**src/rtl/bram_flag_mailbox.sv**
```systemverilog
// PL->PS capture-ready mailbox: writes a flagged status word to a fixed BRAM
// address, waits for the PS to clear the flag (or time out), then rotates buffers.
module bram_flag_mailbox #(
  parameter int DW        = 32,
  parameter int AW        = 32,
  parameter int FLAG_ADDR = 2047,
  parameter int WR_HOLD   = 3,
  parameter int RD_LAT    = 2,
  parameter int NBUF      = 2,
  parameter int TIMEOUT   = 0,
  localparam int BSW      = (NBUF > 1) ? $clog2(NBUF) : 1
) (
  input  logic           clk,
  input  logic           rst,
  input  logic           en,
  input  logic [DW-1:0]  dout,
  output logic           valid,
  output logic [DW-1:0]  din,
  output logic [AW-1:0]  addr,
  output logic           rst_count,
  output logic [BSW-1:0] buf_sel,
  output logic           busy,
  output logic           timeout
);

  localparam int SW     = DW - 16;
  localparam int HCW    = (WR_HOLD > 1) ? $clog2(WR_HOLD) : 1;
  // With RD_LAT=0 the earliest usable sample is still the first WAIT_ACK edge.
  localparam int QSTART = (RD_LAT < 1) ? 1 : RD_LAT;
  localparam int WLIM   = QSTART + ((TIMEOUT > 0) ? TIMEOUT : 1);
  localparam int WCW    = $clog2(WLIM + 1) + 1;
  localparam int TW     = WCW + 1;

  localparam logic [HCW-1:0] HOLD_LAST = HCW'(WR_HOLD - 1);
  localparam logic [TW-1:0]  QS_V      = TW'(QSTART);
  localparam logic [TW-1:0]  TO_LAST   = TW'(QSTART + TIMEOUT - 1);
  localparam logic [BSW-1:0] BUF_LAST  = BSW'(NBUF - 1);

  typedef enum logic [1:0] {S_IDLE, S_WRITE, S_WAIT} state_t;

  state_t           r_state, w_state_nxt;
  logic             r_valid, r_rst_count, r_busy, r_timeout;
  logic [DW-1:0]    r_din;
  logic [SW-1:0]    r_seq;
  logic [BSW-1:0]   r_buf_sel;
  logic [HCW-1:0]   r_hold;
  logic [WCW-1:0]   r_wcnt;

  logic             w_accept, w_wr_end, w_done;
  logic [TW-1:0]    w_ticks;
  logic             w_qual, w_ack, w_to;
  logic [DW-1:0]    w_word;
  logic             w_unused;

  assign addr      = AW'(FLAG_ADDR);
  assign valid     = r_valid;
  assign din       = r_din;
  assign rst_count = r_rst_count;
  assign buf_sel   = r_buf_sel;
  assign busy      = r_busy;
  assign timeout   = r_timeout;
  assign w_unused  = ^dout[DW-1:1];

  assign w_word  = {r_seq, 8'(r_buf_sel), 7'd0, 1'b1};

  // w_ticks counts WAIT_ACK edges including the current one.
  assign w_ticks = {1'b0, r_wcnt} + TW'(1);
  assign w_qual  = (w_ticks >= QS_V);
  assign w_ack   = w_qual && !dout[0];
  assign w_to    = (TIMEOUT != 0) && w_qual && !w_ack && (w_ticks >= TO_LAST);

  always_ff @(posedge clk or posedge rst) begin
    if (rst) r_state <= S_IDLE;
    else     r_state <= w_state_nxt;
  end

  always_comb begin
    w_state_nxt = r_state;
    w_accept    = 1'b0;
    w_wr_end    = 1'b0;
    w_done      = 1'b0;
    case (r_state)
      S_IDLE: if (en && !r_rst_count) begin
        w_accept    = 1'b1;
        w_state_nxt = S_WRITE;
      end
      S_WRITE: if (r_hold == HOLD_LAST) begin
        w_wr_end    = 1'b1;
        w_state_nxt = S_WAIT;
      end
      S_WAIT: if (w_ack || w_to) begin
        w_done      = 1'b1;
        w_state_nxt = S_IDLE;
      end
      default: w_state_nxt = S_IDLE;
    endcase
  end

  always_ff @(posedge clk or posedge rst) begin
    if (rst) begin
      r_valid     <= 1'b0;
      r_din       <= '0;
      r_rst_count <= 1'b0;
      r_buf_sel   <= '0;
      r_busy      <= 1'b0;
      r_timeout   <= 1'b0;
      r_seq       <= '0;
      r_hold      <= '0;
      r_wcnt      <= '0;
    end else begin
      r_rst_count <= 1'b0;
      r_timeout   <= 1'b0;
      if (w_accept) begin
        r_din   <= w_word;
        r_valid <= 1'b1;
        r_busy  <= 1'b1;
        r_hold  <= '0;
      end
      if (r_state == S_WRITE) r_hold <= r_hold + HCW'(1);
      if (w_wr_end) begin
        r_valid <= 1'b0;
        r_wcnt  <= '0;
      end
      if (r_state == S_WAIT && r_wcnt != '1) r_wcnt <= r_wcnt + WCW'(1);
      if (w_done) begin
        r_rst_count <= 1'b1;
        r_timeout   <= w_to;
        r_din       <= '0;
        r_seq       <= r_seq + SW'(1);
        r_busy      <= 1'b0;
        r_buf_sel   <= (r_buf_sel == BUF_LAST) ? '0 : r_buf_sel + BSW'(1);
      end
    end
  end

endmodule

```
**config.mk**
```make
export PLATFORM = asap7
export DESIGN_NAME = bram_flag_mailbox
export DESIGN_NICKNAME = d
export VERILOG_FILES = /design/src/rtl/bram_flag_mailbox.sv
export SDC_FILE = /design/constraint.sdc
export NUM_CORES = 1
export LEC_CHECK = 0
export BUFFER_PORTS_ARGS = -buffer_cell BUFx2_ASAP7_75t_R
export CORE_ASPECT_RATIO = 0.5
export CORE_MARGIN = 1.2
export CORE_UTILIZATION = 37
export CORNER = TC
export DETAILED_ROUTE_END_ITERATION = 8
export PLACE_DENSITY = 0.71
export SLEW_MARGIN = 15
export SYNTH_ARGS = -nofsm -noshare
export SYNTH_HDL_FRONTEND = slang
export SYNTH_SLANG_ARGS = --single-unit
```
**constraint.sdc**
```tcl
# times in ps, capacitances in fF
create_clock -name clk -period 475 [get_ports clk]
set_clock_uncertainty 5 [all_clocks]
set_input_delay 71.25 -clock clk [delete_from_list [all_inputs] [get_ports clk]]
set_output_delay 71.25 -clock clk [all_outputs]
set_load 0.5 [all_outputs]
```
; After elaboration in Yosys (flattened, before gate mapping)
; Cells that the tools add are included.
[word_totals]
inputBits = 35
register_bits = 59
[op_classes]
muxes = 21
reduce_logical = 11
magnitude_cmp = 1
add_sub_neg = 5
n_eq_ne = 7
[ops]
columns = op, count
row1 = $mux 32, 2
row2 = $add 16x1->16 const B, 1
row3 = $mux 1, 11
row4 = $mux 2, 5
row5 = $reduce_bool 2->1, 4
row6 = $mux 3, 2
row7 = $ne 2x2->1 const B, 3
row8 = $pmux 2 s3, 1
row9 = $add 3x1->4 const B, 1
row10 = $eq 2x2->1 const B, 2
row11 = $ge 4x2->1 const B, 1
row12 = $add 3x1->3 const B, 1
row13 = $logic_and 1x1->1, 3
row14 = $ne 3x3->1 const B, 1
row15 = $reduce_and 3->1, 1
row16 = $add 2x1->2 const B, 1
row17 = $eq 2x1->1 const B, 1
row18 = $logic_not 1->1, 2
row19 = $logic_not 2->1, 1
row20 = $add 1x1->1 const B, 1

; Depth between registers and ports, before layout
; Gate-level depths: netlist of run 1.
[depth]
depth_word = 6
depth_mapped = 5
mapped_depth_nobuf = 4

; Worst setup path before layout of run 1
; OpenSTA, ideal clock, no wires.
[synth_timing]
kind = flip-flop to flip-flop
from = register r_wcnt[2]
to = register r_seq[5]
stages_incl_launch_ff = 6
t_arrival_ps = 262.4
path_slack_ps = 188.7
cell_sequence = DFFASRHQNx1 AO31x2 OR5x1 BUFx3 OR4x1 XOR2x2
[synth_via]
elab_chain_cells = 5
[synth_rtl]
columns = element, line
row1 = from (decl), 47  ; logic [WCW-1:0] r_wcnt;
row2 = from (signal assigned), 124  ; if (r_state == S_WAIT && r_wcnt != '1) r_wcnt <= r_wcnt + WCW'(1);
row3 = $add 3x1->4, 67  ; assign w_ticks = {1'b0, r_wcnt} + TW'(1);
row4 = $ge 4x2->1, 68  ; assign w_qual = (w_ticks >= QS_V);
row5 = $logic_and 1x1->1, 69  ; assign w_ack = w_qual && !dout[0];
row6 = $mux 1, 91  ; S_WAIT: if (w_ack || w_to) begin
row7 = $mux 1, 82  ; case (r_state)
row8 = to (signal assigned), 129  ; r_seq <= r_seq + SW'(1);
row9 = to (decl), 44  ; logic [SW-1:0] r_seq;
; Every way passes these cells.
; A chain may end at the register's enable or synchronous reset.

; Worst setup path after layout of run 1
[layout_timing]
from = register r_wcnt[2]
to = register r_seq[11]
; Same word-level chain as after synthesis.

==> Flow_metrics.wiki, run 1 <==
{| class="wikitable"
! Metric !! Value
|-
| Number of clock buffers inserted by TritonCTS || 5
|-
| Overflow left after global routing || 0
|-
| Row cnt || 24
|-
| Post-route M2 wirelength || 207 um
|-
| Required time of the critical path || 510 ps
|-
| Leading area contributor after synthesis || DFFASRHQNx1
|-
| Clock Tree Root || BUFx4
|-
| Final cell utilization of the core || 0.4302
|-
| Post-synth ARST share || 1.000
|-
| Total of cells resized after clock tree synthesis || 0
|-
| Routed wl M3 || 255 um
|-
| Antenna cells || 0
|-
| First-pass GRT wire length || 925 um
|-
| Type of the worst setup path || reg2reg
|-
| Adder-cell area share of the yosys netlist || 0
|-
| Number of design rule violations left after detail routing || 0
|-
| Most frequent cell after synthesis || BUFx2
|-
| Top sig layer || M5
|-
| Number of nets in the final layout || 327
|-
| M4 layer wire length in the routed design || 82 um
|-
| Number of inserted filler cells in the final layout || 416
|-
| Area of the mapped netlist || 32.98 sq um
|-
| Setup violation total in the final timing report || 0
|-
| Flip-flop cell with the highest count after synthesis || DFFASRHQNx1
|-
| Final RePlAce weighted congestion || 0.5433
|-
| Worst Tran Pin Value || 192.6 ps
|-
| Max VDD drop || 2.225 mV
|-
| Floorplan die height || 9.076 um
|-
| Critical path fanouts, max || 13
|-
| Critical Path Start Type || flop
|-
| Clock Pin Slew Worst Setup and Hold Paths || 26 ps
|-
| Overall via count from detail_route || 1973
|-
| Fraction of the mapped netlist area in simple logic gates || 0.1348
|-
| IO Pins || 104
|-
| Average footprint of a synthesized cell || 0.1459 sq um
|-
| Final period utilization || 0.6725
|-
| Remaining number of nets flagged by the antenna check after routing || 0
|-
| Count of unique library cells instantiated by Yosys || 21
|-
| Cell area power density || 11540 mW/mm^2
|-
| Min-Delay Path Class || in2reg
|-
| Cells taking the most area after synthesis || DFFASRHQNx1 51%, BUFx2 12%, XOR2x2 7.3%
|-
| Synth cell count leaders || 55 x BUFx2, 44 x DFFASRHQNx1, 28 x INVx1
|-
| Detailed Routing Iterations Pass 1 || 2
|-
| Hold_buf cts || 0
|-
| Largest buffer count on any clock path || 2
|-
| Summed negative setup slack over all endpoints || 0 ps
|-
| Count of routing violations after the opening detailed-route iteration || 32
|-
| Parity-gate share of the synthesized area counting xor and xnor cells || 0.07781
|-
| Number of cells produced by synthesis || 226
|-
| Synth Register Bits || 44
|-
| Sum of routed wire length over all layers || 566 um
|-
| Worst Path Arrival || 354 ps
|-
| Warnings from Yosys || 1
|-
| PortBufs || 25
|-
| Layout cell share with drive strength beyond 1 || 0.2628
|-
| Number of endpoints with negative hold slack in the final report || 0
|-
| Largest net degree at the start of global routing || 45
|-
| Static Leakage || 0.02064 uW
|-
| Highest achievable clock rate || 3.131 GHz
|-
| Sequential fraction of the synthesis area || 0.5057
|-
| Number of pins with negative max-slew slack in the final report || 0
|-
| Die width || 15.75 um
|-
| Number of global-route vias before repair || 1952
|-
| Placed cell area || 36.10 sq um
|-
| Result of the run || finished, final reports clean
|-
| Summed area of non-filler cells in the final layout || 37.03 sq um
|-
| Design Power || 427.3 uW
|-
| Time the final worst path needs with I/O delays and setup || 319.4 ps
|-
| Clock tree from TritonCTS || built
|-
| Detail-routed net length per standard cell || 1.660 um
|-
| Proportion of netlist area held by the largest area contributor || 0.5057
|-
| Initial core utilization || 0.3831
|-
| Worst setup EP type || flop
|-
| Clock tree sinks || 44
|-
| Max-Cap Viols || 0
|-
| Average via count per standard cell || 5.786
|-
| Post-CTS setup repair buffer count || 0
|-
| Global-route total usage across every layer || 0.05063
|-
| Tightest slew margin relative to the limit || 0.3982
|-
| Clock Latency Late Sink || 57 ps
|-
| Die area || 143.0 sq um
|-
| Floorplan Core Area || 86.08 sq um
|-
| Setup repair after global routing missed its margin || false
|-
| Total half-perimeter wirelength after legalization and detailed placement || 413.7 um
|-
| Area added between synthesis and finish || 12.29%
|-
| Compound-gate portion of the synthesized area || 0.1176
|-
| Combinational family with the most area after synthesis || buffers and inverters
|-
| H-Tree Depth || 2
|}
[cell families (layout without fill, tap and decap cells)]
kind of cell,Yosys count,in the layout
simple gates,47,47
xor+xnor,16,16
buf+inv,84,62
other cells,2,91
flops,44,44
compound gates,33,33
[registers in the layout, summed over array words and instances (netlist names)]
signal and count:
buf_sel 1, din 18, r_hold 2, r_seq 16, r_state 2, r_wcnt 3
rst_count 1, valid 1
[worst max-delay path, stage by stage (launching register included)]
cell	delay, ps
DFFASRHQNx1	82
AO31x2	32
OR5x1	87
OR5x1	59
XOR2x2	35
[per-layer routing]
layer	track usage	vias to the layer above
M1	-	727
M4	0.02842	26
M3	0.09705	134
M2	0.1043	1086
M5	0.01778	0
M7	0	-
M6	0	0
[report_power, final]
group | total [uW] | internal (uW) | switching, uW
combinational | 162 | 89.1 | 73.0
sequential | 195 | 163 | 32.3
clock | 69.8 | 34.0 | 35.8
total | 427 | 286 | 141
[cells in the final DEF (no fill, tap or decap)]
master / instances
AO31x2: 1
INVx1: 27
XOR2x2: 15
OR2x2: 2
OR4x1: 6
AO21x1: 7
NAND2x1: 17
BUFx8: 2
XNOR2x2: 1
AND2x2: 5
BUFx4: 5
NOR3x1: 1
OR5x1: 5
DFFASRHQNx1: 44
OA211x2: 18
OAI21x1: 5
INVx2: 1
BUFx3: 1
TIELOx1: 36
TIEHIx1: 55
INVx3: 1
AND4x1: 2
OR3x1: 9
BUFx2: 25
AOI211x1: 2
[stage by stage]
step | instances | hold slack (ps) | worst slack [ps]
floorplan | 315 | 50.02 | 188.7
global placement | 333 | 52.28 | 161.0
detailed placement | 333 | 52.66 | 159.1
CTS | 341 | 39.47 | 156.6
global route | 341 | 37.79 | 149.4
finish | 341 | 40.86 | 155.6
[final cells by class]
cell class,count,area (sq um),area share
flip-flops and latches,44,16.68,0.4504
multi-input cells,96,10.89,0.2941
clock inverters,1,0.07290,0.001969
inverters,28,1.239,0.03346
tie cells,91,3.980,0.1075
clock buffers,7,0.8602,0.02323
well taps,48,1.400,0.03780
repair buffers,26,1.910,0.05157
[final timing paths]
| kind | startpoint | cells after the start | to | slack (ps) |
|---|---|---|---|---|
| setup / recovery | r_wcnt[2] | 4 | r_seq[11] | 156 |
| setup reg to reg | r_wcnt[2] | 4 | r_seq[11] | 156 |
| hold / removal | dout[0] | 3 | r_state[1] | 41 |
| min in group asynchronous | rst | 2 | buf_sel | 48 |
| hold reg to reg | valid | 1 | valid | 52 |
| max in group asynchronous | rst | 2 | r_seq[11] | 373 |
Power figures use the tool's default switching activity.
==> run 2, diff against run 1 <==
Settings changed: PLACE_DENSITY 0.71 to 0.74.
Clock period 475 ps to 290 ps, I/O delays scaled along.
==> run 2 against run 1 <==
Compared with the run above: non-clock buffer count up 16; cell count up 4.7%; clock-buffer cell count up 1; worst setup slack worse by 150 ps; hold slack worse by 25 ps; die area unchanged; clock power up 82%; sequential cell count unchanged; power up 73%; register-to-register slack worse by 150 ps; routed wire length unchanged; core utilization up 1.9 points; largest power group is now combinational logic.
==> Flow_metrics.wiki, run 2 (synthesis gave the netlist of run 1 again) <==
{| class="wikitable"
! Metric !! Value
|-
| Result of the run || finished, final reports clean
|-
| Number of design rule violations left after detail routing || 0
|-
| Critical path fanouts, max || 13
|-
| Sum of routed wire length over all layers || 566 um
|-
| Floorplan Core Area || 86.08 sq um
|-
| M4 capacity usage during global routing || 0.02511
|-
| Min-Delay Path Class || in2reg
|-
| Top cell family by delay on the critical path || simple AND/OR/NAND/NOR gates
|-
| H-Tree Depth || 2
|-
| Global routing's busiest layer || M3
|-
| Number of endpoints with negative hold slack in the final report || 0
|-
| Proportion of power drawn by the clock network || 0.172
|-
| Design Power || 740.1 uW
|-
| Detail-routed net length per standard cell || 1.585 um
|-
| Required time of the critical path || 325 ps
|-
| Power share of the sequential group || 0.408
|-
| IO Pins || 104
|-
| Overflow left after global routing || 0
|-
| Final period utilization || 0.9765
|-
| Critical Path Start Type || flop
|-
| Initial core utilization || 0.3831
|-
| Floorplan die height || 9.076 um
|-
| Die area || 143.0 sq um
|-
| Clock tree sinks || 44
|-
| Clock Latency Late Sink || 56 ps
|-
| Commonest non-fill, non-tap cell in the layout || TIEHIx1
|-
| Row cnt || 24
|-
| Worst Path Buf+Inv || 1
|-
| Type of the worst setup path || reg2reg
|-
| Clock tree from TritonCTS || built
|-
| Number of clock buffers inserted by TritonCTS || 5
|-
| Global-route total usage across every layer || 0.04913
|-
| Clock Tree Root || BUFx4
|-
| Antenna cells || 0
|-
| Number of pins with negative max-slew slack in the final report || 0
|-
| Max VDD drop || 4.507 mV
|-
| Number of global-route vias before repair || 2035
|-
| Time the final worst path needs with I/O delays and setup || 283.2 ps
|-
| Reg2Reg Setup Slack || 7 ps
|-
| Area added between synthesis and finish || 17.37%
|-
| Remaining number of nets flagged by the antenna check after routing || 0
|-
| Clock Pin Slew Worst Setup and Hold Paths || 25 ps
|-
| Comb pwr share || 0.421
|-
| Die width || 15.75 um
|-
| Detailed Routing Iterations Pass 1 || 3
|-
| Number of nets in the final layout || 343
|-
| PortBufs || 25
|-
| Layout cell share with drive strength beyond 1 || 0.3010
|-
| Commonest cells after routing, fill and taps aside || 55 x TIEHIx1, 44 x DFFASRHQNx1, 36 x TIELOx1, 27 x INVx1, 25 x BUFx2
|-
| Setup repair after global routing missed its margin || false
|-
| Static Leakage || 0.02375 uW
|-
| Total half-perimeter wirelength after legalization and detailed placement || 436.1 um
|-
| Final RePlAce weighted congestion || 0.5308
|-
| Largest buffer count on any clock path || 2
|-
| Max stage delay cell, worst path || DFFASRHQNx1
|-
| Count of routing violations after the opening detailed-route iteration || 36
|-
| Summed negative setup slack over all endpoints || 0 ps
|-
| Worst setup EP type || flop
|-
| Max-Cap Viols || 0
|-
| Worst Tran Pin Value || 190.5 ps
|-
| Tightest slew margin relative to the limit || 0.4048
|-
| Worst Path Arrival || 318 ps
|-
| Highest achievable clock rate || 3.531 GHz
|-
| Largest stage delay on the critical path || 68 ps
|-
| Average via count per standard cell || 5.678
|-
| Int Pwr || 506.2 uW
|-
| Crit path top cell by count || OR5x1
|-
| Final cell utilization of the core || 0.4497
|-
| Net switching fraction of the power || 0.3161
|-
| Max FFs per register || 18
|-
| Setup violation total in the final timing report || 0
|-
| Critical-path cell list || AO31x2 > OR5x1 > BUFx6f > OR5x1 > XOR2x2
|-
| Overall via count from detail_route || 2027
|-
| Largest net degree at the start of global routing || 45
|-
| Net Sw Power || 233.9 uW
|-
| Number of inserted filler cells in the final layout || 407
|-
| Global routing usage on M3 || 0.1018
|-
| First-pass GRT wire length || 912 um
|-
| M2 routing resource usage after global routing || 0.09836
|-
| Cell area power density || 19120 mW/mm^2
|}
run 2: cell types whose count changed in the layout (fill, tap and decap cells not counted), sizes merged:
cell | previous run | this run
BUF | 33 | 50
INV | 29 | 28
run 2: final timing paths:
path,cells past startpoint,from,end
setup reg to reg,5,r_wcnt[2],r_seq[11]
hold reg to reg,1,valid,valid
max in group asynchronous,2,rst,r_seq[10]
hold / removal,3,dout[0],r_state[1]
min in group asynchronous,2,rst,valid
setup / recovery,5,r_wcnt[2],r_seq[11]
run 2: through the flow:
stage,setup slack (ps),hold WS [ps],instance area [sq um],std cells
final,6.826,15.51,38.71,357
after global routing,0.3625,14.12,38.71,357
after floorplan,3.658,50.02,36.87,315
after global placement,17.82,52.21,37.44,347
after CTS,7.667,14.07,38.53,355
after detailed placement,12.40,53.24,37.44,347
run 2: layer usage:
| metal | wire, um | up-vias |
|---|---|---|
| M2 | 204 | 1113 |
| M3 | 265 | 130 |
| M5 | 20 | 0 |
| M1 | - | 759 |
| M6 | 0 | 0 |
| M4 | 76 | 25 |
| M7 | 0 | - |
run 2: power by group through the flow:
stage | clock network [uW] | registers (uW) | logic (uW)
finish | 127 | 302 | 311
global route | 134 | 306 | 331
CTS | 129 | 302 | 313
detailed placement | 0 | 308 | 311
global placement | 0 | 306 | 306
floorplan | 0 | 319 | 216
run 2: repair_timing:
action | in CTS | in global routing
gates resized for setup | 0 | 0
hold buffers | 0 | 0
setup buffers | 0 | 2
setup endpoints to repair | 0 | 1
run 2: worst reg2reg max path: stages, from the launching register on:
cell         delay [ps]
DFFASRHQNx1          68
AO31x2               29
OR5x1                51
BUFx6f               25
OR5x1                53
XOR2x2               36
run 2: area by class of cell:
cell class,count,area [sq um],area share
Clock buffer,8,1.094,0.02825
Inverter,28,1.239,0.03202
Multi-Input combinational cell,96,10.89,0.2814
Sequential cell,44,16.68,0.4309
Timing Repair Buffer,42,3.426,0.08851
Tie cell,91,3.980,0.1028
Tap cell,48,1.400,0.03616
==> run 3, diff against run 2 <==
Settings changed: PLACE_DENSITY 0.74 to 0.73.
==> run 3 against run 2 <==
Compared with the run above: clock-buffer cell count is 1 lower; core utilization fell by 0.59 points; design area shrank 1.3%; clock power decreased by 18%; critical path type unchanged; register-to-register slack better by 4 ps; first-iteration DRC count rose by 5.6%; critical path depth did not move; hold slack lost 0.83 ps; die area did not move; worst setup slack improved by 3.5 ps; maximum frequency up 1.3%.
==> Flow_metrics.wiki, run 3 (synthesis gave the netlist of run 1 again) <==
{| class="wikitable"
! Metric !! Value
|-
| Count of cells along the worst hold path || 3
|-
| Global-route total usage across every layer || 0.04936
|-
| Number of design rule violations left after detail routing || 0
|-
| Clock tree sinks || 44
|-
| Clock Latency Late Sink || 56 ps
|-
| Worst Path Arrival || 314 ps
|-
| Tightest slew margin relative to the limit || 0.4049
|-
| Clock tree from TritonCTS || built
|-
| Max FFs per register || 18
|-
| Sum of routed wire length over all layers || 558 um
|-
| Critical path fanouts, max || 13
|-
| Floorplan die height || 9.076 um
|-
| Overall via count from detail_route || 2000
|-
| Average via count per standard cell || 5.650
|-
| Cell area power density || 18750 mW/mm^2
|-
| Clock Tree Root || BUFx4
|-
| Number of cells on the worst reg-to-reg path || 5
|-
| Max VDD drop || 4.279 mV
|-
| Number of endpoints with negative hold slack in the final report || 0
|-
| Die area || 143.0 sq um
|-
| IO Pins || 104
|-
| Setup slack at placement || 16.11 ps
|-
| Overflow left after global routing || 0
|-
| Number of clock buffers inserted by TritonCTS || 5
|-
| Static Leakage || 0.02269 uW
|-
| Count of routing violations after the opening detailed-route iteration || 38
|-
| Placed cell area || 37.35 sq um
|-
| Row cnt || 24
|-
| Max-Cap Viols || 0
|-
| Detailed Routing Iterations Pass 1 || 3
|-
| Summed area of non-filler cells in the final layout || 38.20 sq um
|-
| Hold_buf cts || 0
|-
| Largest buffer count on any clock path || 2
|-
| H-Tree Depth || 2
|-
| Highest achievable clock rate || 3.576 GHz
|-
| Required time of the critical path || 324 ps
|-
| Time the final worst path needs with I/O delays and setup || 279.7 ps
|-
| Number of global-route vias before repair || 2072
|-
| Area added between synthesis and finish || 15.83%
|-
| Result of the run || finished, final reports clean
|-
| Min-Delay Path Class || in2reg
|-
| Total of cells resized after clock tree synthesis || 0
|-
| Total half-perimeter wirelength after legalization and detailed placement || 433.7 um
|-
| Commonest cells after routing, fill and taps aside || 55 x TIEHIx1, 44 x DFFASRHQNx1, 36 x TIELOx1, 27 x INVx1, 26 x BUFx2
|-
| Floorplan Core Area || 86.08 sq um
|-
| Remaining number of nets flagged by the antenna check after routing || 0
|-
| Setup violation total in the final timing report || 0
|-
| Number of nets in the final layout || 340
|-
| Number of pins with negative max-slew slack in the final report || 0
|-
| PortBufs || 25
|-
| Type of the worst setup path || reg2reg
|-
| Antenna cells || 0
|-
| Commonest non-fill, non-tap cell in the layout || TIEHIx1
|-
| Detail-routed net length per standard cell || 1.576 um
|-
| First-pass GRT wire length || 925 um
|-
| Critical Path Start Type || flop
|-
| Initial core utilization || 0.3831
|-
| Summed negative setup slack over all endpoints || 0 ps
|-
| Clock Pin Slew Worst Setup and Hold Paths || 25 ps
|-
| Worst setup EP type || flop
|-
| Die width || 15.75 um
|-
| Post-CTS setup repair buffer count || 0
|-
| Setup repair after global routing missed its margin || false
|-
| Layout cell share with drive strength beyond 1 || 0.2941
|-
| Worst-case setup margin in the final layout || 10.34 ps
|-
| Worst Tran Pin Value || 190.4 ps
|-
| Largest net degree at the start of global routing || 45
|-
| Final period utilization || 0.9643
|-
| Final RePlAce weighted congestion || 0.5387
|}
-- run 3: cell count changes in the layout (fill, tap and decap cells not counted) --
cell	previous run	this run
BUFx3	15	12
INVx4	0	1
BUFx2	25	26
BUFx10	2	0
-- run 3: path summary, 6_finish.rpt --
path | from | slack [ps] | end
hold reg to reg | valid | 52 | valid
hold / removal | dout[0] | 15 | r_state[1]
setup / recovery | r_wcnt[0] | 10 | r_seq[13]
min in group asynchronous | rst | 23 | valid
setup reg to reg | r_wcnt[0] | 10 | r_seq[13]
max in group asynchronous | rst | 219 | din[24]
-- run 3: report_power, final --
group / internal, uW / switching [uW]
logic: 167 / 144
clock network: 47.8 / 56.6
registers: 267 / 34.1
-- run 3: critical path, cell delays in order, from the launching register on --
cell and delay (ps):
DFFASRHQNx1 68, AO31x2 25, OR5x1 51, BUFx6f 26, OR5x1 50, XOR2x2 36
-- run 3: area by class of cell --
type / instances / area (sq um)
repair buffers: 39 / 3.164
flip-flops and latches: 44 / 16.68
clock buffers: 7 / 0.7582
well taps: 48 / 1.400
tie cells: 91 / 3.980
fillers: 401 / 47.88
multi-input cells: 96 / 10.89
clock inverters: 1 / 0.08748
inverters: 28 / 1.239
-- run 3: per-layer routing --
metal	wire length [um]	global-route usage	vias to the layer above
M7	0	0	-
M6	0	0	0
M5	18	0.01288	0
M4	73	0.02345	24
M3	261	0.1009	125
M2	205	0.1022	1098
M1	-	-	753
-- run 3: metrics by stage --
step	instances	utilization	hold slack, ps	power (uW)
5_1_grt	354	0.4438	13.82	747.9
6_report	354	0.4438	14.68	716.3
2_1_floorplan	315	-	50.02	535.1
3_5_place_dp	346	0.4339	53.11	618.6
3_3_place_gp	346	0.4339	52.14	611.2
4_1_cts	354	0.4438	13.90	720.4
